--- src/rtl/alu_ctrl_pkg.sv ---
// Shared encodings for the sequenced ALU-control block: ALUop and funct
// constants, 4-bit control codes, FSM state and latency-select types.
package alu_ctrl_pkg;

  localparam logic [1:0] OP_MEMW  = 2'd0;
  localparam logic [1:0] OP_BEQ   = 2'd1;
  localparam logic [1:0] OP_RTYPE = 2'd2;
  localparam logic [1:0] OP_MEMH  = 2'd3;

  localparam logic [5:0] F_SLL = 6'h00;
  localparam logic [5:0] F_SRL = 6'h02;
  localparam logic [5:0] F_MUL = 6'h18;
  localparam logic [5:0] F_DIV = 6'h1A;
  localparam logic [5:0] F_ADD = 6'h20;
  localparam logic [5:0] F_SUB = 6'h22;
  localparam logic [5:0] F_AND = 6'h24;
  localparam logic [5:0] F_OR  = 6'h25;
  localparam logic [5:0] F_XOR = 6'h26;
  localparam logic [5:0] F_NOR = 6'h27;
  localparam logic [5:0] F_SLT = 6'h2A;

  localparam logic [3:0] C_AND     = 4'd0;
  localparam logic [3:0] C_OR      = 4'd1;
  localparam logic [3:0] C_ADD     = 4'd2;
  localparam logic [3:0] C_ILLEGAL = 4'd3;
  localparam logic [3:0] C_DIV     = 4'd4;
  localparam logic [3:0] C_MUL     = 4'd5;
  localparam logic [3:0] C_SUB     = 4'd6;
  localparam logic [3:0] C_SLT     = 4'd7;
  localparam logic [3:0] C_SLL     = 4'd8;
  localparam logic [3:0] C_SRL     = 4'd9;
  localparam logic [3:0] C_XOR     = 4'd10;
  localparam logic [3:0] C_NOR     = 4'd11;
  localparam logic [3:0] C_MEMW    = 4'd12;
  localparam logic [3:0] C_MEMH    = 4'd13;

  typedef enum logic {IDLE, WAIT} state_e;

  // Which latency a multi-cycle op loads into the down-counter.
  typedef enum logic {LAT_MUL, LAT_DIV} lat_sel_e;

endpackage

--- src/rtl/alu_ctrl_seq_if.sv ---
// Decode-stage to ALU-control handshake bundle. The master is the decode
// stage, the slave is the sequenced control block.
interface alu_ctrl_seq_if #(
  parameter int CTRL_W = 4
);
  logic              in_valid;
  logic              in_ready;
  logic [1:0]        alu_op;
  logic [5:0]        funct;
  logic              addi;
  logic [CTRL_W-1:0] ctrl_out;
  logic              out_valid;
  logic              busy;
  logic              ex;

  modport master (
    output in_valid, alu_op, funct, addi,
    input  in_ready, ctrl_out, out_valid, busy, ex
  );

  modport slave (
    input  in_valid, alu_op, funct, addi,
    output in_ready, ctrl_out, out_valid, busy, ex
  );
endinterface

--- src/rtl/alu_ctrl_decode.sv ---
// Pure combinational decode of {alu_op, funct, addi} into a 4-bit control
// code, plus whether the op is multi-cycle and which latency it uses.
module alu_ctrl_decode
  import alu_ctrl_pkg::*;
(
  input  logic [1:0] alu_op,
  input  logic [5:0] funct,
  input  logic       addi,
  output logic [3:0] code,
  output logic       is_multi,
  output lat_sel_e   lat_sel
);

  // NOTE: every output gets a default before any branch, so no path leaves a
  // signal unassigned and no latch is inferred.
  always_comb begin
    code     = C_ILLEGAL;
    is_multi = 1'b0;
    lat_sel  = LAT_MUL;
    if (addi) begin
      code = C_ADD;
    end else begin
      case (alu_op)
        OP_MEMW: code = C_MEMW;
        OP_BEQ:  code = C_SUB;
        OP_MEMH: code = C_MEMH;
        default: begin
          case (funct)
            F_ADD: code = C_ADD;
            F_SUB: code = C_SUB;
            F_AND: code = C_AND;
            F_OR:  code = C_OR;
            F_SLT: code = C_SLT;
            F_SLL: code = C_SLL;
            F_SRL: code = C_SRL;
            F_XOR: code = C_XOR;
            F_NOR: code = C_NOR;
            F_MUL: begin
              code     = C_MUL;
              is_multi = 1'b1;
              lat_sel  = LAT_MUL;
            end
            F_DIV: begin
              code     = C_DIV;
              is_multi = 1'b1;
              lat_sel  = LAT_DIV;
            end
            default: code = C_ILLEGAL;
          endcase
        end
      endcase
    end
  end

endmodule

--- src/rtl/alu_ctrl_seq.sv ---
// Registered ALU-control sequencer: accepts decoded ops over valid/ready,
// holds mul/div codes for their programmed latency and flags illegal functs.
module alu_ctrl_seq
  import alu_ctrl_pkg::*;
#(
  parameter int CTRL_W   = 4,
  parameter int MUL_LAT  = 4,
  parameter int DIV_LAT  = 16,
  parameter int EN_MULTI = 1,
  parameter int CNT_W    = 5
) (
  input  logic clk,
  input  logic rst,
  input  logic flush,
  alu_ctrl_seq_if.slave bus
);

  localparam logic [CNT_W-1:0] MUL_LOAD = CNT_W'(MUL_LAT - 1);
  localparam logic [CNT_W-1:0] DIV_LOAD = CNT_W'(DIV_LAT - 1);
  localparam logic             MULTI_ON = (EN_MULTI != 0);

  state_e            state, state_nx;
  logic [CNT_W-1:0]  cnt, cnt_nx;
  logic [CTRL_W-1:0] ctrl_q, ctrl_nx;
  logic              ov_q, ov_nx;
  logic              busy_q, busy_nx;
  logic              ex_q, ex_nx;

  logic [3:0] code;
  logic       is_multi;
  lat_sel_e   lat_sel;
  logic       in_ready;
  logic       accept;

  alu_ctrl_decode u_decode (
    .alu_op   (bus.alu_op),
    .funct    (bus.funct),
    .addi     (bus.addi),
    .code     (code),
    .is_multi (is_multi),
    .lat_sel  (lat_sel)
  );

  assign in_ready = (state == IDLE) && !rst && !flush;
  assign accept   = bus.in_valid && in_ready;

  always_comb begin
    state_nx = state;
    cnt_nx   = cnt;
    ctrl_nx  = ctrl_q;
    ov_nx    = 1'b0;
    busy_nx  = busy_q;
    ex_nx    = 1'b0;
    if (flush) begin
      state_nx = IDLE;
      cnt_nx   = '0;
      ctrl_nx  = '0;
      busy_nx  = 1'b0;
    end else begin
      case (state)
        IDLE: begin
          if (accept) begin
            ctrl_nx = CTRL_W'(code);
            if (is_multi && MULTI_ON) begin
              state_nx = WAIT;
              busy_nx  = 1'b1;
              cnt_nx   = (lat_sel == LAT_DIV) ? DIV_LOAD : MUL_LOAD;
            end else begin
              ov_nx = 1'b1;
              ex_nx = (code == C_ILLEGAL);
            end
          end
        end
        WAIT: begin
          // out_valid is registered, so it is raised one edge early: the
          // cycle the counter reaches 0 is the cycle the result is complete.
          if (cnt == '0) begin
            state_nx = IDLE;
            busy_nx  = 1'b0;
          end else begin
            cnt_nx = cnt - CNT_W'(1);
            ov_nx  = (cnt == CNT_W'(1));
          end
        end
        default: begin
          state_nx = IDLE;
          busy_nx  = 1'b0;
        end
      endcase
    end
  end

  // NOTE: state is updated with non-blocking assignments so every register
  // samples the pre-edge values regardless of statement order.
  // NOTE: reset is synchronous and sampled here, so it has priority over
  // flush and the handshake without entering any sensitivity list.
  always_ff @(posedge clk) begin
    if (rst) begin
      state  <= IDLE;
      cnt    <= '0;
      ctrl_q <= '0;
      ov_q   <= 1'b0;
      busy_q <= 1'b0;
      ex_q   <= 1'b0;
    end else begin
      state  <= state_nx;
      cnt    <= cnt_nx;
      ctrl_q <= ctrl_nx;
      ov_q   <= ov_nx;
      busy_q <= busy_nx;
      ex_q   <= ex_nx;
    end
  end

  assign bus.in_ready  = in_ready;
  assign bus.ctrl_out  = ctrl_q;
  assign bus.out_valid = ov_q;
  assign bus.busy      = busy_q;
  assign bus.ex        = ex_q;

endmodule

--- src/flat_wrapper.sv ---
// flat-port wrapper written by rule: the top's interface ports become plain ports
module alu_ctrl_seq_flat import alu_ctrl_pkg::*;
#(
  parameter int CTRL_W   = 4,
  parameter int MUL_LAT  = 4,
  parameter int DIV_LAT  = 16,
  parameter int EN_MULTI = 1,
  parameter int CNT_W    = 5
)
  (clk, rst, flush, bus_in_valid, bus_alu_op, bus_funct, bus_addi, bus_in_ready, bus_ctrl_out, bus_out_valid, bus_busy, bus_ex);
  alu_ctrl_seq_if #(.CTRL_W(CTRL_W)) bus_i ();
  input  logic clk;
  input  logic rst;
  input  logic flush;
  input wire logic [$bits(bus_i.in_valid)-1:0] bus_in_valid;
  input wire logic [$bits(bus_i.alu_op)-1:0] bus_alu_op;
  input wire logic [$bits(bus_i.funct)-1:0] bus_funct;
  input wire logic [$bits(bus_i.addi)-1:0] bus_addi;
  output wire logic [$bits(bus_i.in_ready)-1:0] bus_in_ready;
  output wire logic [$bits(bus_i.ctrl_out)-1:0] bus_ctrl_out;
  output wire logic [$bits(bus_i.out_valid)-1:0] bus_out_valid;
  output wire logic [$bits(bus_i.busy)-1:0] bus_busy;
  output wire logic [$bits(bus_i.ex)-1:0] bus_ex;
  assign bus_i.in_valid = bus_in_valid;
  assign bus_i.alu_op = bus_alu_op;
  assign bus_i.funct = bus_funct;
  assign bus_i.addi = bus_addi;
  assign bus_in_ready = bus_i.in_ready;
  assign bus_ctrl_out = bus_i.ctrl_out;
  assign bus_out_valid = bus_i.out_valid;
  assign bus_busy = bus_i.busy;
  assign bus_ex = bus_i.ex;
  alu_ctrl_seq #(.CTRL_W(CTRL_W), .MUL_LAT(MUL_LAT), .DIV_LAT(DIV_LAT), .EN_MULTI(EN_MULTI), .CNT_W(CNT_W)) u_core (.clk(clk), .rst(rst), .flush(flush), .bus(bus_i));
endmodule
--- config.mk ---
export PLATFORM = asap7
export DESIGN_NAME = alu_ctrl_seq_flat
export DESIGN_NICKNAME = d
export VERILOG_FILES = /design/src/rtl/alu_ctrl_pkg.sv /design/src/rtl/alu_ctrl_seq_if.sv /design/src/rtl/alu_ctrl_decode.sv /design/src/rtl/alu_ctrl_seq.sv /design/src/flat_wrapper.sv
export SDC_FILE = /design/constraint.sdc
export NUM_CORES = 1
export LEC_CHECK = 0
export BUFFER_PORTS_ARGS = -buffer_cell BUFx2_ASAP7_75t_R
export CORE_MARGIN = 1
export CORE_UTILIZATION = 45
export CORNER = BC
export DETAILED_ROUTE_END_ITERATION = 8
export PLACE_DENSITY = 0.72
export SYNTH_ARGS = -nofsm -noshare
export SYNTH_HDL_FRONTEND = slang
export SYNTH_SLANG_ARGS = --single-unit
--- constraint.sdc ---
# times in ps, capacitances in fF
create_clock -name clk -period 180 [get_ports clk]
set_clock_uncertainty 5 [all_clocks]
set_input_delay 18 -clock clk [delete_from_list [all_inputs] [get_ports clk]]
set_output_delay 18 -clock clk [all_outputs]
set_load 3 [all_outputs]
== Word-level counts from Yosys, hierarchy flattened ==
Cells that the tools add are included.
Word-level totals
  word-level logic and storage cells: 68
  input port bits: 13
  register bits after elaboration: 13
  output and inout bits: 8
Operators by class
  equal/unequal tests: 18
  bitwise gates (word level): 2
  $add $sub $neg: 1
  multiplexer cells: 26
  reductions and logical operators: 15
Operator list (number)
  $pmux 4 s11: 1
  $eq 6x6->1 const B: 7
  $mux 1: 15
  $mux 5: 3
  $eq 6x5->1 const B: 2
  $pmux 4 s3: 1
  $pmux 5 s2: 1
  $mux 4: 2
  $eq 6x2->1 const B: 1
  $logic_not 6->1: 1
  $pmux 1 s2: 3
  $reduce_and 3->1: 2
  $eq 5x1->1 const B: 1
  $logic_not 5->1: 1
  $reduce_or 5->1: 1
  $sub 5x1->5 const B: 1
  $eq 4x2->1 const B: 1
  $ne 2x1->1 const B: 2
  $ne 2x2->1 const B: 2
  $reduce_or 2->1: 2
  $logic_and 1x1->1: 3
  $reduce_or 3->1: 1
  $eq 2x1->1 const B: 1
  $eq 2x2->1 const B: 1
  4 further kinds: 6

== Depth between registers and ports, before layout ==
  depth after elaboration: 8
  depth in mapped cells: 6

== Cells and area by module ==
Synthesis repeated with hierarchy kept, for this count alone.
Unflattened totals
  cell total of the unflattened synthesis: 112
  area total of the unflattened synthesis: 13.516 um2
By module, submodules not included
  alu_ctrl_seq: seq. area each 3.791 um2, cells an instance 71, times used 1, area each 9.594 um2
  alu_ctrl_decode: seq. area each 0.000 um2, cells an instance 41, times used 1, area each 3.922 um2

== Worst setup path before layout ==
Ideal clock, no wire load.
  kind: register to register
  start point: register u_core.state
  end point: register u_core.cnt[3]
  arrival time: 167.9 ps
  required time: 168.1 ps
  setup time: 6.9 ps
  path slack: 0.1 ps
  cell stages (with the launch flop): 7
  buffers on the path: 1
  cells stage by stage: DFFHQNx1 -> BUFx4f -> INVx2 -> OR4x1 -> OR4x1 -> OA211x2 -> OA21x2
Between the ends
  longest elaborated chain between the ends: 6
RTL lines
  start: declaration: RTL line alu_ctrl_seq.sv:22  | state_e state, state_nx;
  start signal: assignment: RTL line alu_ctrl_seq.sv:106  | state <= state_nx;
  $not 1->1: RTL line alu_ctrl_seq.sv:44, alu_ctrl_seq.sv:60
  $logic_and 1x1->1 (2 in series): RTL line alu_ctrl_seq.sv:44  | assign in_ready = (state == IDLE) && !rst && !flush;
  $logic_and 1x1->1: RTL line alu_ctrl_seq.sv:45  | assign accept = bus.in_valid && in_ready;
  $ne 2x1->1 (no source line)
  $reduce_and 3->1 (no source line)
  end signal: assignment: RTL line alu_ctrl_seq.sv:107  | cnt <= cnt_nx;
  end: declaration: RTL line alu_ctrl_seq.sv:23  | logic [CNT_W-1:0] cnt, cnt_nx;
Parallel ways exist; a longest one is shown, timed or not.
A chain may end at the register's enable or synchronous reset.

== Final worst setup path ==
Ends and elaborated chain as after synthesis.

==> impl_metrics.csv <==
group,metric,value,unit
detailed_routing,antenna_violating_nets_post_route,0,
timing,hold_viol_final,0,
detailed_routing,drt_wl_total,228,µm
power,power_density,13900,nW/µm²
clock_network,cts_sinks,13,
worst_hold_path,hold_path.class,"in2reg",
global_route,grt_pass1_vias,1007,
floorplan,io_pins,21,
final_layout,layout-drive-gt1-share,0.399,
floorplan,dieArea,52.3,µm²
floorplan,fp.dieW,7.23,µm
timing,setup_viol_count_final,0,
clock_network,cts_setup_buffers,0,
final_layout,area_growth_syn_to_layout,27.2,%
timing,slew_headroom,0.856,
detailed_routing,vias,1054,
clock_network,cts_root_buf,"BUFx2",
synthesis,synthArstFlopShare,0,
floorplan,die_h,7.23,µm
power,finalPower,0.218,mW
synthesis,syn_inst,108,
timing,worst_pin_slew,46.0,ps
synthesis,synth_most_common_cell,"INVx1",
floorplan,placementRows,19,
synthesis,syn_nets,121,
timing,fin_hold_ws,1.25,ps
timing,fmax,6030,MHz
placement,port-buffer-count,20,
setup_path,crit_required,206,ps
global_route,grt.overflow.total,0,
timing,post-route-period-util,0.922,
synthesis,avgSynthCellArea,0.114,µm²
synthesis,synth_top_cell_by_area,"DFFHQNx1",
run_status,outcome,"completed",
setup_path,endpoint_kind,"flip-flop",
clock_network,numCtsBuffers,3,
placement,postPlaceCellArea,15.4,µm²
setup_path,crit_type,"reg2reg",
timing,min_period,166,ps
clock_network,clock_latency,31,ps
detailed_routing,wl_per_cell,1.30,µm
placement,routabilityCongestion,0.484,
job,maxCapViolations,0,
clock_network,htree_levels,1,
synthesis,netlist_top_cells_area,"DFFHQNx1 31%, OR3x1 9.2%, INVx1 7.5%",
detailed_routing,via_per_inst,5.99,
global_route,grt_usage,0.0562,
synthesis,post-synth-top-area-fraction,0.308,
clock_network,ctsResizeCount,0,
clock_network,path_clk_slew,18,ps
clock_network,cts_tree,"built",
synthesis,yosys_warnings,1,
floorplan,start_util,0.463,
synthesis,synth_cell_types,26,
synthesis,netlist_top_cells_count,"21 x INVx1, 13 x DFFHQNx1, 13 x OR3x1",
timing,rsz0062_at_grt,"false",
synthesis,synth_ff_type,"DFFHQNx1",
clock_network,ctsHoldBuffers,0,
timing,fin_setup_tns,0,ps
timing,slew_viol_final,0,
detailed_routing,initialDrtViolationCount,15,
final_layout,final_cell_area,15.7,µm²
placement,dp.cells,172,
detailed_routing,dr.pass1.iters,2,
synthesis,synth_area,12.3,µm²
global_route,grt_max_degree,9,
final_layout,nNetsFinal,152,
final_layout,insertedDiodeCount,0,
power,p_leak,9.87,nW
global_route,grt_pass1_wl,383,µm
clock_network,clk_path_buf_depth,2,
power,vdd_ir_drop_max,7.40,mV
setup_path,arrival,192,ps
setup_path,startpoint_type,"flip-flop",
synthesis,yosysSeqAreaShare,0.308,
floorplan,core,26.6,µm²
final_layout,final_cells,176,
setup_path,path_max_fanout,5,
placement,dpl.hpwl,185,µm
synthesis,synth_seq_cells,13,
detailed_routing,drc,0,
[path summary, 6_finish.rpt]
check	slack, ps	cells past startpoint	startpoint	end
min reg2reg	37	2	u_core.bus.ctrl_out[3]	u_core.bus.ctrl_out[3]
max	14	5	u_core.state	u_core.cnt[3]
max reg2reg	14	5	u_core.state	u_core.cnt[3]
min	1	3	bus_addi	u_core.bus.ctrl_out[2]
[layer usage]
layer,track usage,part of all wire,wire [µm]
M7,0,0,0
M6,0,0,0
M5,0.0191,0.031,7
M4,0.0260,0.092,21
M3,0.113,0.47,107
M2,0.117,0.40,92
[placed cells by master, fill, tap and decap left out]
master,n
OR3x2,1
BUFx2,24
AOI221x1,1
AOI21x1,1
AND4x1,1
OR2x2,2
AO32x1,1
OA33x2,1
NAND2x1,5
AND3x1,4
INVx2,1
AND5x1,1
OA21x2,8
OR3x1,13
XOR2x2,2
DFFHQNx1,13
OAI21x1,1
INVx1,21
NOR2x1,7
OA31x2,1
AND2x2,4
OR4x1,3
OA211x2,4
AO21x1,8
BUFx3,7
AOI211x1,2
NOR3x1,1
[through the flow]
step                      setup slack, ps  utilization
after floorplan                     0.111            -
after global placement               10.1        0.578
after detailed placement             7.95        0.578
after CTS                            14.9        0.589
after global routing                 9.95        0.589
final                                14.0        0.589
[flip-flops by register name, indices dropped and copies added (netlist names)]
| signal | cells |
|---|---|
| u_core.cnt | 5 |
| u_core.bus.ctrl_out | 4 |
| u_core.bus.busy | 1 |
| u_core.bus.ex | 1 |
| u_core.bus.out_valid | 1 |
| u_core.state | 1 |
[kinds of logic (layout without fill, tap and decap cells)]
group | after synthesis | in the layout | synth area share
buffers and inverters | 23 | 53 | 0.0889
AND/OR/NAND/NOR | 42 | 42 | 0.313
XOR/XNOR | 2 | 2 | 0.0261
AO/OA/AOI/OAI | 28 | 28 | 0.264
flip-flops | 13 | 13 | 0.308
[where the power goes]
group          internal [mW]  total (mW)  leakage (nW)  switching (mW)
Combinational         0.0198      0.0413          7.55          0.0215
Clock                 0.0296      0.0660         0.174          0.0364
Sequential             0.110       0.111          2.14        0.000735
[worst max-delay path: stages (launching register included)]
cell	delay, ps
DFFHQNx1	43
INVx2	7
OR4x1	35
OR4x1	31
OA211x2	27
OA21x2	17
[area by class of cell]
cell class	count	area, µm²
multi-input combinational	72	7.42
fill	148	10.9
tap	38	1.11
sequential	13	3.79
inverter	22	0.977
timing repair buffer	27	2.07
clock buffer	4	0.292
(Power assumes the default switching activity.)
